[src/rtl/wb_pkg.sv]
// Shared widths, write-back source codes, load funct3 codes and state encoding for the write-back stage.
package wb_pkg;

  localparam int unsigned XLEN     = 32;
  localparam int unsigned RADDR_W  = 5;
  localparam int unsigned WB_SEL_W = 2;
  localparam int unsigned F3_W     = 3;
  localparam int unsigned CNT_W    = 32;

  localparam logic [WB_SEL_W-1:0] WB_SEL_ALU  = 2'b00;
  localparam logic [WB_SEL_W-1:0] WB_SEL_LOAD = 2'b01;
  localparam logic [WB_SEL_W-1:0] WB_SEL_PC4  = 2'b10;
  localparam logic [WB_SEL_W-1:0] WB_SEL_IMM  = 2'b11;

  localparam logic [F3_W-1:0] F3_LB  = 3'b000;
  localparam logic [F3_W-1:0] F3_LH  = 3'b001;
  localparam logic [F3_W-1:0] F3_LW  = 3'b010;
  localparam logic [F3_W-1:0] F3_LBU = 3'b100;
  localparam logic [F3_W-1:0] F3_LHU = 3'b101;

  typedef enum logic [1:0] {
    ST_IDLE      = 2'd0,
    ST_WAIT_LOAD = 2'd1,
    ST_COMMIT    = 2'd2
  } wb_state_e;

  // One buffered MEM/WB instruction.
  typedef struct packed {
    logic [XLEN-1:0]     pc;
    logic [RADDR_W-1:0]  rd;
    logic                reg_write;
    logic [WB_SEL_W-1:0] wb_sel;
    logic [XLEN-1:0]     alu_result;
    logic [XLEN-1:0]     imm32;
    logic [F3_W-1:0]     funct3;
  } wb_entry_t;

  // Write-back source mux; PC+4 wraps naturally at XLEN bits.
  function automatic logic [XLEN-1:0] wb_select(
    input logic [WB_SEL_W-1:0] sel,
    input logic [XLEN-1:0]     pc,
    input logic [XLEN-1:0]     alu,
    input logic [XLEN-1:0]     imm,
    input logic [XLEN-1:0]     ld
  );
    logic [XLEN-1:0] res;
    case (sel)
      WB_SEL_LOAD: res = ld;
      WB_SEL_PC4:  res = pc + XLEN'(4);
      WB_SEL_IMM:  res = imm;
      default:     res = alu;
    endcase
    return res;
  endfunction

endpackage

[src/rtl/wb_load_align.sv]
// Picks the addressed byte/half of a loaded word and sign- or zero-extends it.
module wb_load_align
  import wb_pkg::*;
(
  input  logic [XLEN-1:0] raw,
  input  logic [1:0]      addr_lo,
  input  logic [F3_W-1:0] funct3,
  output logic [XLEN-1:0] data_c
);

  logic [7:0]  byte_sel;
  logic [15:0] half_sel;

  // Lane extraction then extension by load type; unknown funct3 behaves as LW.
  always_comb begin
    byte_sel = 8'h00;
    half_sel = addr_lo[1] ? raw[31:16] : raw[15:0];
    case (addr_lo)
      2'd0:    byte_sel = raw[7:0];
      2'd1:    byte_sel = raw[15:8];
      2'd2:    byte_sel = raw[23:16];
      default: byte_sel = raw[31:24];
    endcase
    case (funct3)
      F3_LB:   data_c = {{(XLEN-8){byte_sel[7]}}, byte_sel};
      F3_LBU:  data_c = {{(XLEN-8){1'b0}}, byte_sel};
      F3_LH:   data_c = {{(XLEN-16){half_sel[15]}}, half_sel};
      F3_LHU:  data_c = {{(XLEN-16){1'b0}}, half_sel};
      default: data_c = raw;
    endcase
  end

endmodule

[src/rtl/wb_commit_stage.sv]
// One-entry MEM/WB buffer driving the register-file write port, forwarding tap and retire counter.
module wb_commit_stage
  import wb_pkg::*;
(
  input  logic                clk,
  input  logic                rst,
  input  logic                in_valid,
  output logic                in_ready,
  input  logic [XLEN-1:0]     in_pc,
  input  logic [RADDR_W-1:0]  in_rd,
  input  logic                in_reg_write,
  input  logic [WB_SEL_W-1:0] in_wb_sel,
  input  logic [XLEN-1:0]     in_alu_result,
  input  logic [XLEN-1:0]     in_imm32,
  input  logic [F3_W-1:0]     in_funct3,
  input  logic                flush,
  input  logic                dmem_rsp_valid,
  input  logic [XLEN-1:0]     dmem_rdata,
  output logic                reg_write,
  output logic [RADDR_W-1:0]  reg_rd,
  output logic [XLEN-1:0]     reg_wdata,
  output logic                fwd_valid,
  output logic [RADDR_W-1:0]  fwd_rd,
  output logic [XLEN-1:0]     fwd_data,
  output logic [CNT_W-1:0]    instret
);

  wb_state_e          state_q, state_d;
  wb_entry_t          entry_q, entry_d;
  logic               drop_q, drop_d;
  logic [CNT_W-1:0]   instret_q, instret_d;
  logic               reg_write_q, reg_write_d;
  logic [RADDR_W-1:0] reg_rd_q, reg_rd_d;
  logic [XLEN-1:0]    reg_wdata_q, reg_wdata_d;
  logic [XLEN-1:0]    load_data;
  logic               accept;

  wb_load_align u_align (
    .raw     (dmem_rdata),
    .addr_lo (entry_q.alu_result[1:0]),
    .funct3  (entry_q.funct3),
    .data_c  (load_data)
  );

  assign in_ready = rst & ~flush & ((state_q == ST_IDLE) | (state_q == ST_COMMIT));
  assign accept   = in_valid & in_ready;

  // Next-state, entry latch, drop flag, retire count and write-port values.
  always_comb begin
    state_d     = state_q;
    entry_d     = entry_q;
    drop_d      = drop_q;
    instret_d   = instret_q;
    reg_write_d = 1'b0;
    reg_rd_d    = reg_rd_q;
    reg_wdata_d = reg_wdata_q;

    case (state_q)
      ST_IDLE: ;
      ST_WAIT_LOAD: begin
        if (flush) drop_d = 1'b1;
        if (dmem_rsp_valid) begin
          if (drop_q | flush) begin
            state_d = ST_IDLE;
            drop_d  = 1'b0;
          end else begin
            state_d = ST_COMMIT;
            if (entry_q.reg_write && (entry_q.rd != '0)) begin
              reg_write_d = 1'b1;
              reg_rd_d    = entry_q.rd;
              reg_wdata_d = wb_select(entry_q.wb_sel, entry_q.pc, entry_q.alu_result,
                                      entry_q.imm32, load_data);
            end
          end
        end
      end
      ST_COMMIT: begin
        instret_d = instret_q + CNT_W'(1);
        state_d   = ST_IDLE;
      end
      default: state_d = ST_IDLE;
    endcase

    // Accept is only possible from IDLE or COMMIT, so it overrides their next state.
    if (accept) begin
      entry_d = '{pc: in_pc, rd: in_rd, reg_write: in_reg_write, wb_sel: in_wb_sel,
                  alu_result: in_alu_result, imm32: in_imm32, funct3: in_funct3};
      if (in_wb_sel == WB_SEL_LOAD) begin
        state_d = ST_WAIT_LOAD;
      end else begin
        state_d = ST_COMMIT;
        if (in_reg_write && (in_rd != '0)) begin
          reg_write_d = 1'b1;
          reg_rd_d    = in_rd;
          reg_wdata_d = wb_select(in_wb_sel, in_pc, in_alu_result, in_imm32, load_data);
        end
      end
    end
  end

  // State and output registers with synchronous active-low reset.
  always_ff @(posedge clk) begin
    if (!rst) begin
      state_q     <= ST_IDLE;
      entry_q     <= '0;
      drop_q      <= 1'b0;
      instret_q   <= '0;
      reg_write_q <= 1'b0;
      reg_rd_q    <= '0;
      reg_wdata_q <= '0;
    end else begin
      state_q     <= state_d;
      entry_q     <= entry_d;
      drop_q      <= drop_d;
      instret_q   <= instret_d;
      reg_write_q <= reg_write_d;
      reg_rd_q    <= reg_rd_d;
      reg_wdata_q <= reg_wdata_d;
    end
  end

  assign reg_write = reg_write_q;
  assign reg_rd    = reg_rd_q;
  assign reg_wdata = reg_wdata_q;
  assign fwd_valid = reg_write_q;
  assign fwd_rd    = reg_rd_q;
  assign fwd_data  = reg_wdata_q;
  assign instret   = instret_q;

endmodule

[config.mk]
export PLATFORM = ihp-sg13g2
export DESIGN_NAME = wb_commit_stage
export DESIGN_NICKNAME = d
export VERILOG_FILES = /design/src/rtl/wb_pkg.sv /design/src/rtl/wb_load_align.sv /design/src/rtl/wb_commit_stage.sv
export SDC_FILE = /design/constraint.sdc
export NUM_CORES = 1
export LEC_CHECK = 0
export BUFFER_PORTS_ARGS = -buffer_cell sg13g2_buf_2
export CAP_MARGIN = 40
export CORE_UTILIZATION = 25
export DETAILED_ROUTE_END_ITERATION = 12
export SYNTH_ARGS = -nofsm -noshare
export SYNTH_HDL_FRONTEND = slang
export SYNTH_SLANG_ARGS = --single-unit
[constraint.sdc]
create_clock -name clk -period 4.5 [get_ports clk]
set_input_delay 0.9 -clock clk [delete_from_list [all_inputs] [get_ports clk]]
set_output_delay 0.9 -clock clk [all_outputs]
set_load 0.01 [all_outputs]
; After elaboration in Yosys (flattened, before gate mapping)
; Cells that the tools add are included.
[totals]
register_bits = 180
output_inout_bits = 109
elab_cells = 79
[classes]
addsub = 3
eq_ne = 15
mux = 34
bitwise_logic = 6
reduce_logical = 8
[ops]
columns = op, count
row1 = two-way mux 32 bit, 7
row2 = one-hot mux 32 bit (4 select lines), 1
row3 = one-hot mux 32 bit (3 select lines), 1
row4 = "adder 32 x 3 -> 32 bit, second input constant", 2
row5 = one-hot mux 32 bit (2 select lines), 1
row6 = two-way mux 5 bit, 7
row7 = "adder 32 x 1 -> 32 bit, second input constant", 1
row8 = one-hot mux 8 bit (3 select lines), 1
row9 = two-way mux 16 bit, 1
row10 = "equality test 2 bit, second input constant", 6
row11 = two-way mux 1 bit, 10
row12 = nonzero test 5 bit, 2
row13 = "equality test 2 x 1 -> 1 bit, second input constant", 4
row14 = two-way mux 2 bit, 4
row15 = "equality test 3 bit, second input constant", 2
row16 = zero test 2 bit, 2
row17 = one-hot mux 2 bit (2 select lines), 1
row18 = AND 1 bit, 3
row19 = "equality test 3 x 1 -> 1 bit, second input constant", 1
row20 = zero test 3 bit, 1
row21 = "!= test 3 bit, second input constant", 1
row22 = logical AND 1 bit, 2
row23 = "!= test 2 bit, second input constant", 1
row24 = OR 1 bit, 2
row25 = 2 further kinds, 2

; Depth between registers and ports, before layout
; Gate-level depths: netlist of run 1.
[depth]
ltp_word = 11
mapped_depth = 10
ltp_nobuf = 6

; By module
; Synthesis of run 1 repeated with hierarchy kept, for this count alone.
[hier_totals]
hier_cells = 1378
hier_area_um2 = 20812.0
[by_module_without_submodules]
columns = module, n_inst, cells_per_inst, area_each_um2, seq_area_each_um2
row1 = wb_commit_stage, 1, 1238, 19344.9, 8818.0
row2 = wb_load_align, 1, 140, 1467.1, 0.0

; Worst setup path after synthesis of run 1
; OpenSTA, ideal clock, no wires.
[synth_timing]
path_kind = input-to-reg
startpoint = in in_pc[3]
endpoint = reg reg_wdata_q[31] (netlist: fwd_data[31])
setup_ps = 138
arrival_ps = 2037
path_slack_ps = 2325
path_stages = 9
cell_sequence = buf_8 -> nand4_1 -> buf_4 -> or4_1 -> buf_4 -> nor4_2 -> nand4_1 -> and3_1 -> a221oi_1
[synth_between]
elab_chain_cells = 5
[synth_lines]
columns = element, line_no
row1 = from (decl), wb_commit_stage.sv:9  ; input logic [XLEN-1:0] in_pc,
row2 = adder 32 x 3 -> 32 bit, wb_pkg.sv:49  ; WB_SEL_PC4: res = pc + XLEN'(4);
row3 = one-hot mux 32 bit (2 select lines), wb_pkg.sv:47  ; case (sel)
row4 = two-way mux 32 bit, wb_commit_stage.sv:92  ; if (in_reg_write && (in_rd != '0)) begin
row5 = two-way mux 32 bit, wb_commit_stage.sv:88  ; if (in_wb_sel == WB_SEL_LOAD) begin
row6 = two-way mux 32 bit, wb_commit_stage.sv:85  ; if (accept) begin
row7 = to (signal assigned), wb_commit_stage.sv:118  ; reg_wdata_q <= reg_wdata_d;
row8 = to (decl), wb_commit_stage.sv:34  ; logic [XLEN-1:0] reg_wdata_q, reg_wdata_d;
; No other way between the ends.
; A chain may end at the register's enable or synchronous reset.

; Worst setup path in the final report of run 1
[layout_timing]
startpoint = in in_pc[4]
endpoint = reg reg_wdata_q[31] (netlist: fwd_data[31])
; Same word-level chain as after synthesis.

==> metrics.md, run 1 <==
| Metric | Value |
|---|---|
| Syn-to-layout area delta | 26.63% |
| RSZ-0062 raised after global routing | false |
| Syn avg cell area | around 14 um2 |
| Remaining DRCs | 0 |
| Clock tree buffer depth | 3 |
| Yosys top cell area share | 0.4316 |
| ANT nets after route | 0 |
| Routed wire per std cell | about 34 um |
| TritonCTS clock tree | done |
| Worst-margin pin slew | 0.6106 ns |
| Placed cell count | roughly 1800 |
| Crit path time final | around 2.6 ns |
| WP data arrival | roughly 2.7 ns |
| Multiplexer area fraction after synthesis | 0.01421 |
| Tap cells | 0 |
| Clock slew at reported path FFs | 0.02 ns |
| CP Max Fanout | 6 |
| Synth warn | 1 |
| Hold_buf cts | 0 |
| Core area | 0.08097 mm2 |
| Synth area leader | dfrbpq_1 |
| Final instance area | about 0.026 mm2 |
| Hold Crit Class | register to register |
| Worst flop-to-flop path startpoint | entry_q[77]$_SDFFE_PN0P_ |
| Post-synthesis sequential area ratio | 0.4316 |
| Pin count of the biggest net entering global routing | 17 |
| Grt total ovfl | 0 |
| Post-synthesis compound-gate area fraction | 0.1826 |
| Seq cells post-synth | 180 |
| Hold wc startpoint | drop_q$_SDFFE_PN0P_ |
| Routed wire length | between 60 and 70 mm |
| Post-layout instance count excluding filler cells | ~1900 |
| DP Wirelength | ~53 mm |
| Fraction of layout cells with a size suffix above 1 | 0.1621 |
| Final Hold Fails | 0 |
| Placer Congestion | around 0.55 |
| Total GRT Usage | 0.07983 |
| Crit path kind | input port to register |
| Max-fanout violation count | 1 |
| Most frequent cells in the layout | 287 x nand2_1, 253 x buf_2, 193 x a21oi_1 |
| Vias | around 11000 |
| Simple-gate share of the synthesized area | 0.2405 |
| CP required | 4.66 ns |
| Most common cell after layout, fill and taps aside | nand2_1 |
| Starting DRC count in detailed routing | about 800 |
| Top cells by area, synth | dfrbpq_1 43%, nand2_1 10%, a21oi_1 8.6%, buf_1 5.6%, o21ai_1 4.1% |
| Chip width | between 300 and 400 um |
| Cts bufs inserted | between 40 and 50 |
| Row Count | 75 |
| Number of post-CTS setup repair buffers | 0 |
| Yosys cell types | 33 |
| First-pass GRT wire length | 91.38 mm |
| Status | finished with violations |
| Syn Std Cell Area | 0.02043 mm2 |
| CP startpoint kind | input port |
| Slew Viols, Final | 0 |
| Main synth FF type | dfrbpq_1 |
| Die H | 320.9 um |
| Setup slack after layout | between 1.5 and 2 ns |
| Failing checks | max-fanout violations |
| Initial antenna violation count | 0 |
| Effective utilization at floorplan | 0.2523 |
| Vias/cell | 6.032 |
| Pre-antenna DRT Iters | 5 |
| Cell Pwr Density | approximately 180 mW/mm2 |
| Clock skew | between 0.015 and 0.02 ns |
| Area after DPL | between 0.02 and 0.025 mm2 |
| XOR/XNOR share of the synthesized area | 0.05542 |
| Largest family of logic cells by synthesized area | simple AND/OR/NAND/NOR gates |
| Final setup fails | 0 |
| Worst rel slew slack | 0.7565 |
| Clock sink count | between 150 and 200 |
| Die Area | 0.1030 mm2 |
| Fmax | 388.2 MHz |
| Post-CTS sizing | 0 |
| Vias in the first global route | around 12000 |
| Worst Setup SP | in_pc[4] |
| Peak supply drop | slightly above 0.03 V |
| Final period util | 0.5725 |
| Final core occ | 0.3195 |
| Worst Setup End Kind | register |
| Fin nets | between 2000 and 2500 |
| Antenna Cells | 0 |
| Max_cap viols | 0 |
| # IOs | around 250 |
| Buffers on Ports | 252 |
| H-tree level count | 5 |
| Pleak | 3554 nW |
| Syn Inst Count | ~1400 |
| Root cell of the clock tree | buf_16 |
| TNS Setup | 0 ns |
| Worst slack at placement | approximately 1.6 ns |
| Clock latency on the worst-skew pair | 0.31 ns |
-- cells by family after synthesis --
| group | Yosys count |
|---|---|
| simple gates | 589 |
| xor+xnor | 78 |
| other cells | 1 |
| mux | 16 |
| buf+inv | 205 |
| compound gates | 372 |
| flops | 180 |
-- metrics by stage --
step,total power (W),hold slack [ns]
after floorplan,0.002414,0.2624
after global placement,0.002552,0.2766
after detailed placement,0.002555,0.2830
after CTS,0.004792,0.2886
after global routing,0.004905,0.3137
final,0.004786,0.2866
-- critical path, cell delays in order --
cell and delay [ns]:
buf_2 0.08, nand4_1 0.51, or4_1 0.45, nor4_2 0.36
nand4_1 0.17, and3_1 0.12, a221oi_1 0.12
-- path summary, 6_finish.rpt --
| path | end | slack [ns] | cells after the start |
|---|---|---|---|
| min | drop_q$_SDFFE_PN0P_ | 0.29 | 2 |
| min reg2reg | drop_q$_SDFFE_PN0P_ | 0.29 | 2 |
| max reg2reg | fwd_data[24]$_SDFF_PN0_ | 2.34 | 7 |
| max | fwd_data[31]$_SDFF_PN0_ | 1.92 | 7 |
-- layer usage --
layer	GRT usage	routed length, um
Metal5	0	84
Metal3	0.1366	30290
Metal4	0.004255	2655
Metal2	0.1825	30700
-- area by class of cell --
| cell class | count | area, um2 |
|---|---|---|
| multi-input cells | 1055 | 10070 |
| flip-flops and latches | 180 | 8818 |
| tie cells | 180 | 1306 |
| inverters | 32 | 174.2 |
| repair buffers | 380 | 3217 |
| fillers | 5441 | 55100 |
| clock inverters | 12 | 65.32 |
| clock buffers | 49 | 2223 |
-- sequential cells by signal (all words and copies together), names as in the netlist --
register   count
state_q        2
instret       32
fwd_rd         5
entry_q      107
fwd_valid      1
fwd_data      32
drop_q         1
-- Yosys cell counts (2+ instances only) --
cell type / count
mux2_1: 16
and4_1: 8
dfrbpq_1: 180
o21ai_1: 93
and2_1: 21
a21o_1: 12
buf_2: 7
xor2_1: 30
nor2_1: 94
buf_4: 2
or4_1: 4
nor3_1: 29
nand4_1: 30
inv_1: 32
nor4_1: 14
or2_1: 3
nor2b_1: 30
a21oi_1: 193
or3_1: 6
and3_1: 15
nand3_1: 34
a22oi_1: 25
nand2_1: 287
buf_8: 5
nor4_2: 2
nand3b_1: 3
nand2b_1: 8
a221oi_1: 48
buf_1: 159
xnor2_1: 48
-- power breakdown --
part,internal [W],total (W),switching [W]
clock network,0.00159,0.00224,0.000652
logic,0.000107,0.000300,0.000194
registers,0.00222,0.00224,0.0000247
total,0.00391,0.00479,0.000870
Power figures use the tool's default switching activity.
==> run 2, diff against run 1 <==
--- a/config.mk
+++ b/config.mk
@@ -5,6 +5,7 @@
 export SDC_FILE = /design/constraint.sdc
 export NUM_CORES = 1
 export LEC_CHECK = 0
+export ABC_AREA = 1
 export BUFFER_PORTS_ARGS = -buffer_cell sg13g2_buf_2
 export CAP_MARGIN = 40
 export CORE_UTILIZATION = 25
==> constraint.sdc (replaced) <==
create_clock -name clk -period 2.69 [get_ports clk]
set_input_delay 0.538 -clock clk [delete_from_list [all_inputs] [get_ports clk]]
set_output_delay 0.538 -clock clk [all_outputs]
set_load 0.01 [all_outputs]
==> metrics.md, run 2 <==
| Metric | Value |
|---|---|
| Status | finished with violations |
| Failing checks | max-fanout violations |
| Tap cells | 0 (unchanged) |
| Starting DRC count in detailed routing | 852 (+7.8%) |
| Crit path time final | roughly 2.6 ns |
| Pleak | 3247 nW (-8.6%) |
| Cell Pwr Density | 287.9 mW/mm2 (+56%) |
| Clock latency on the worst-skew pair | 0.40 ns (+0.09 ns) |
| Yosys cell types | 30 (-9.1%) |
| TritonCTS clock tree | done |
| Clock slew at reported path FFs | 0.03 ns (about the same) |
| Hold_buf cts | 0 (unchanged) |
| Most frequent cells in the layout | 257 x buf_2, 199 x inv_1, 180 x tiehi |
| Worst rel slew slack | 0.8407 (+0.08425) |
| H-tree level count | 5 (unchanged) |
| Pre-antenna DRT Iters | 5 (unchanged) |
| WP data arrival | 2.85 ns (+0.11 ns) |
| Syn-to-layout area delta | 28.77% |
| Max-fanout violation count | 1 (unchanged) |
| Row Count | 72 (-4.0%) |
| Seq cells post-synth | 180 (unchanged) |
| Min Hold Slack | 0.2858 ns (-0.0007130 ns) |
| Worst Hold Path EP | entry_q[46]$_SDFFE_PN0P_ |
| Placer Congestion | 0.5657 (+3.6%) |
| Vias in the first global route | 10890 (-6.5%) |
| Die Area | 0.09606 mm2 (-6.7%) |
| Cts bufs inserted | 49 (unchanged) |
| Most flops, register | entry_q |
| Count leader, synth | inv_1 |
| Vias | 11230 (-1.4%) |
| Chip width | 309.9 um (-3.4%) |
| CP Max Fanout | 4 (-2) |
| Synth area leader | dfrbpq_1 |
| Buffers on Ports | 252 (unchanged) |
| Die H | 309.9 um (-3.4%) |
| First-pass GRT wire length | 84.39 mm (-7.7%) |
| Fraction of layout cells with a size suffix above 1 | 0.1887 (+0.02664) |
| Yosys top cell area share | 0.4667 (+0.03505) |
| Routed wire length | 60.06 mm (-5.8%) |
| Total GRT Usage | 0.07945 (-0.0003738) |
| Max reg flops | 107 (unchanged) |
| Worst slack at placement | -0.1825 ns (-1.762 ns) |
| Final Hold Fails | 0 (unchanged) |
| Peak supply drop | 0.004899 V (-84%) |
| Fmax | 387.5 MHz |
| Final setup fails | 0 (unchanged) |
| Initial antenna violation count | 0 (unchanged) |
| Vias/cell | 5.921 (-1.8%) |
| Area after DPL | 0.02257 mm2 (-4.3%) |
| Routed Metal4 length | 3.595 mm (+35%) |
| Syn avg cell area | 13.86 um2 (-2.2%) |
| Final period util | 0.9592 |
| Worst-margin pin slew | 0.3993 ns (-0.2112 ns) |
| Post-layout instance count excluding filler cells | 1897 (+0.48%) |
| RR Endpoint | instret[31]$_SDFFE_PN0P_ |
| Slew Viols, Final | 0 (unchanged) |
| Clock skew | 0.02084 ns (+0.001470 ns) |
| Worst Setup End Kind | register |
| Grt total ovfl | 0 (unchanged) |
| Pin count of the biggest net entering global routing | 17 (unchanged) |
| Clock tree buffer depth | 3 (unchanged) |
| WL Metal2 | 28.83 mm (-6.1%) |
| Effective utilization at floorplan | 0.2529 (+0.0005645) |
| Synth warn | 1 (unchanged) |
| Core area | 0.07472 mm2 (-7.7%) |
| Hold Crit Class | register to register |
| Max_cap viols | 0 (unchanged) |
| Fin nets | 2031 (+0.45%) |
| Top cells by area, synth | dfrbpq_1 47%, a21oi_1 7.7%, o21ai_1 6.5%, nand2_1 5.5%, inv_1 5.4% |
| RSZ-0062 raised after global routing | true |
| Clock sink count | 180 (unchanged) |
| CP required | 2.96 ns (-1.70 ns) |
| Hold wc startpoint | entry_q[46]$_SDFFE_PN0P_ |
| DP Wirelength | 51.22 mm (-3.4%) |
| Remaining DRCs | 0 (unchanged) |
| ANT nets after route | 0 (unchanged) |
| Setup slack after layout | 0.1096 ns (-1.814 ns) |
| Worst flop-to-flop path startpoint | state_q[0]$_SDFFE_PN0P_ |
| CP startpoint kind | register |
| Reg-to-reg setup timing slack | 0.11 ns (-2.23 ns) |
| Most frequent cells after synthesis | 187 x inv_1, 180 x dfrbpq_1, 161 x a21oi_1 |
| Root cell of the clock tree | buf_8 |
| Placed cell count | 1819 (-0.44%) |
| Final instance area | 0.02433 mm2 (-5.9%) |
| Syn Inst Count | 1363 (-5.4%) |
| Main synth FF type | dfrbpq_1 |
| Crit path kind | register to register |
| Antenna Cells | 0 (unchanged) |
| Syn Std Cell Area | 0.01890 mm2 (-7.5%) |
| Routed wl Metal3 | 27.58 mm (-9.0%) |
| R2R cell count | 20 (+13) |
| Routed wire per std cell | 31.66 um (-6.2%) |
| Hold path depth | 2 (unchanged) |
| Most common cell after layout, fill and taps aside | buf_2 |
| Post-synthesis sequential area ratio | 0.4667 (+0.03505) |
| # IOs | 253 (unchanged) |
## run 2: cell types whose count changed in the layout (fill, tap and decap cells not counted), sizes merged, moves of 15 or more
cell,before,now
a221oi,48,26
nand3,34,61
a22oi,25,55
a21oi,194,161
nand2,287,154
buf,429,465
inv,44,202
o21ai,93,135
nor3,29,79
xnor2,48,0
nand2b,8,25
nor2b,31,16
xor2,30,0
and2,21,4
## run 2: critical path: stages, from the launching register on
cell and delay [ns]:
dfrbpq_2 0.21, inv_8 0.03, nand2_2 0.06, nor3_2 0.09, nand4_1 0.18, nor3_2 0.18, nand4_1 0.13, buf_2 0.11
nor3_2 0.09, nand4_1 0.12, buf_2 0.12, nor3_2 0.10, nand4_1 0.11, buf_2 0.11, nor3_2 0.13, nand4_1 0.13
buf_2 0.11, nor3_2 0.15, nand3_1 0.14, nand2b_2 0.04, nor2b_2 0.09
## run 2: what timing repair did
item | 4_1_cts | 5_1_grt
setup endpoints to repair | 1 | 16
setup buffers | 1 | 16
resized for setup | 0 | 12
pin swaps | 0 | 11
## run 2: final cells by class
cell class	instances	area [um2]
repair buffers	416	3500
inverters	190	1051
multi-input cells	870	8087
clock buffers	49	1504
clock inverters	12	65.32
tie cells	180	1306
flip-flops and latches	180	8820
fillers	5029	50390
## run 2: per-stage QoR
step	utilization	total power, W	setup TNS (ns)
2_1_floorplan	-	0.004090	0
4_1_cts	0.3232	0.007007	0
3_3_place_gp	0.3021	0.004328	-0.3193
3_5_place_dp	0.3021	0.004336	-0.7665
5_1_grt	0.3256	0.007201	-0.1003
6_report	0.3256	0.007007	0
## run 2: cells by family (layout without fill, tap and decap cells)
logic type,after synthesis,in the layout,share of synthesized area
AND/OR/NAND/NOR,476,476,0.2185
AO/OA/AOI/OAI,388,388,0.2011
buffers and inverters,312,667,0.1076
flip-flops,180,180,0.4667
multiplexers,6,6,0.005762
other,1,180,0.0003841
## run 2: where the power goes
group / total [W] / switching (W) / internal [W]
clock network: 0.00269 / 0.000905 / 0.00178
registers: 0.00378 / 0.0000401 / 0.00374
logic: 0.000533 / 0.000346 / 0.000187
## run 2: worst max-delay path by stage
stage                     slack (ns)                  endpoint                     from
after floorplan                 0.05   fwd_data[29]$_SDFF_PN0_                 in_pc[4]
after global placement         -0.12   fwd_data[31]$_SDFF_PN0_                 in_pc[4]
after detailed placement       -0.18   fwd_data[31]$_SDFF_PN0_                 in_pc[4]
after CTS                       0.03  instret[31]$_SDFFE_PN0P_  state_q[0]$_SDFFE_PN0P_
after global routing           -0.06  instret[31]$_SDFFE_PN0P_  state_q[0]$_SDFFE_PN0P_
final                           0.11  instret[31]$_SDFFE_PN0P_  state_q[0]$_SDFFE_PN0P_
## run 2: per-layer routing
metal / track usage / up-vias / share of wire
Metal5: 0 / - / 0.00088
Metal2: 0.1864 / 5208 / 0.48
Metal4: 0.005052 / 7 / 0.060
Metal3: 0.1319 / 406 / 0.46
Metal1: - / 5611 / -
==> run 3, diff against run 2 <==
==> constraint.sdc (replaced) <==
create_clock -name clk -period 2.69 [get_ports clk]
set_input_delay 0 -clock clk [delete_from_list [all_inputs] [get_ports clk]]
set_output_delay 0 -clock clk [all_outputs]
set_load 0.01 [all_outputs]
==> metrics.md, run 3 (synthesized netlist as in run 2, its figures left out) <==
| Metric | Value |
|---|---|
| Slowest CP cell | dlygate4sd3_1 |
| Antenna Cells | 0 (unchanged) |
| Status | finished with violations |
| Effective utilization at floorplan | 0.2529 (unchanged) |
| Failing checks | max-fanout violations |
| Crit path kind | input port to register |
| Most flops, register | entry_q |
| Final instance area | 0.02636 mm2 (+8.3%) |
| Routed wire length | 62.25 mm (+3.6%) |
| CP max stage delay | 0.37 ns (+0.16 ns) |
| Row Count | 72 (unchanged) |
| Routed wire per std cell | 30.75 um (-2.9%) |
| Vias | 11840 (+5.4%) |
| Tap cells | 0 (unchanged) |
| Root cell of the clock tree | buf_8 |
| Crit path time final | 2.655 ns (+0.07435 ns) |
| Remaining DRCs | 0 (unchanged) |
| CP required | 2.95 ns (about the same) |
| # fillers | 4894 (-2.7%) |
| Core area | 0.07472 mm2 (unchanged) |
| Cts bufs inserted | 49 (unchanged) |
| Clock tree buffer depth | 3 (unchanged) |
| Clock skew | 0.01133 ns (-0.009509 ns) |
| Fin nets | 2158 (+6.3%) |
| Final Hold Fails | 0 (unchanged) |
| Placed cell count | 1800 (-1.0%) |
| Final core occ | 0.3527 (+0.02707) |
| Pin count of the biggest net entering global routing | 17 (unchanged) |
| First-pass GRT wire length | 88.19 mm (+4.5%) |
| Area of the multi-input gates | 0.008092 mm2 (about the same) |
| Max-fanout violation count | 1 (unchanged) |
| Die Area | 0.09606 mm2 (unchanged) |
| Clock slew at reported path FFs | 0.03 ns (about the same) |
| Worst rel slew slack | 0.8349 (-0.005855) |
| Initial antenna violation count | 0 (unchanged) |
| Min Hold Slack | 0.03895 ns (-0.2469 ns) |
| Most frequent cells in the layout | 259 x buf_2, 199 x inv_1, 180 x tiehi |
| RSZ-0062 raised after global routing | true |
| R2R cell count | 20 (unchanged) |
| Clock sink count | 180 (unchanged) |
| DP Wirelength | 51.09 mm (-0.24%) |
| Fmax | 376.7 MHz (-2.8%) |
| WL Metal2 | 29.67 mm (+2.9%) |
| Clock latency on the worst-skew pair | 0.39 ns (about the same) |
| Hold path depth | 5 (+3) |
| Area after DPL | 0.02243 mm2 (-0.65%) |
| H-tree level count | 5 (unchanged) |
| Max reg flops | 107 (unchanged) |
| Worst-margin pin slew | 0.4140 ns (+0.01468 ns) |
| Hold Crit Class | input port to register |
| Pre-antenna DRT Iters | 5 (unchanged) |
| Total GRT Usage | 0.08207 (+0.002621) |
| Max_cap viols | 0 (unchanged) |
| Power Total | 0.007119 W (+1.6%) |
| Pleak | 3160 nW (-2.7%) |
| TritonCTS clock tree | done |
| Post-layout instance count excluding filler cells | 2024 (+6.7%) |
| Slew Viols, Final | 0 (unchanged) |
| Most common cell after layout, fill and taps aside | buf_2 |
| Placer Congestion | 0.5671 (+0.25%) |
| ANT nets after route | 0 (unchanged) |
| Die H | 309.9 um (unchanged) |
| Worst Setup End Kind | register |
| WP data arrival | 2.91 ns (+0.06 ns) |
| Routed Metal4 length | 4.562 mm (+27%) |
| Grt total ovfl | 0 (unchanged) |
| Cell Pwr Density | 270.1 mW/mm2 (-6.2%) |
| Fraction of layout cells with a size suffix above 1 | 0.1774 (-0.01135) |
| Vias in the first global route | 11390 (+4.6%) |
| Routed wl Metal3 | 28.00 mm (+1.5%) |
| CP Max Fanout | 4 (unchanged) |
| Syn-to-layout area delta | 39.47% |
| CP startpoint kind | input port |
| Starting DRC count in detailed routing | 919 (+7.9%) |
| Chip width | 309.9 um (unchanged) |
| FF+latch area | 0.008820 mm2 (unchanged) |
| # IOs | 253 (unchanged) |
| CP Cell Sequence | dlygate4sd3_1 > buf_2 > nand3_1 > nor2_2 > nand2_2 > nor2_2 > nand2_2 > nor3_2 > nand2_2 > nor2_2 > nand2_2 > nor3_2 > nand4_1 > nor3_2 > nand3_1 > nor3_2 > nand3_1 > buf_1 > nor3_2 > nand2_1 > nand2b_1 > nand3_1 > a21oi_1 |
| Vias/cell | 5.851 (-1.2%) |
| Final period util | 0.9869 (+0.02764) |
| Critical Path Most Common Cell | nor3_2 |
| Final setup fails | 0 (unchanged) |
| Buffers on Ports | 252 (unchanged) |
| Peak supply drop | 0.009080 V (+85%) |
## run 3: metal layers
layer,share of wire,vias up,GRT usage
Metal5,0.00019,-,0
Metal4,0.073,2,0.008259
Metal3,0.45,508,0.1323
Metal2,0.48,5466,0.1945
Metal1,-,5866,-
## run 3: worst paths after layout
path	end	slack [ns]	from
worst min register to register	entry_q[49]$_SDFFE_PN0P_	0.29	entry_q[49]$_SDFFE_PN0P_
worst max-delay path	fwd_data[31]$_SDFF_PN0_	0.04	in_pc[2]
worst min-delay path	fwd_data[8]$_SDFF_PN0_	0.04	dmem_rdata[8]
worst max register to register	instret[31]$_SDFFE_PN0P_	0.06	state_q[0]$_SDFFE_PN0P_
## run 3: timing repair
action                     4_1_cts  5_1_grt
resized for setup                0       14
hold buffers                   122        0
hold endpoints to repair       140        0
setup endpoints to repair        3       19
setup buffers                    1       41
gates cloned                     0        0
pin swaps                        1       26
## run 3: final cells by class
| class | instances | area share |
|---|---|---|
| Timing Repair Buffer | 543 | 0.2093 |
| Multi-Input combinational cell | 870 | 0.3070 |
| Tie cell | 180 | 0.04957 |
| Sequential cell | 180 | 0.3346 |
| Inverter | 190 | 0.03986 |
| Clock buffer | 49 | 0.05707 |
| Clock inverter | 12 | 0.002478 |
## run 3: stage by stage
stage | setup slack [ns] | TNS [ns]
after global routing | -0.1098 | -0.5706
after CTS | 0.002740 | 0
after floorplan | 0.3102 | 0
after global placement | 0.05647 | 0
final | 0.03529 | 0
after detailed placement | -0.02937 | -0.05122
## run 3: critical path: cells and delay by family
| family | cells | cell delay [ns] |
|---|---|---|
| AOI/OAI and AO/OA | 1 | 0.09 |
| buffers and inverters | 3 | 0.59 |
| and+or+nand+nor | 19 | 2.23 |
## run 3: report_power, final
group	switching, W	internal [W]
combinational	0.000373	0.000279
clock	0.000899	0.00178
sequential	0.0000413	0.00374
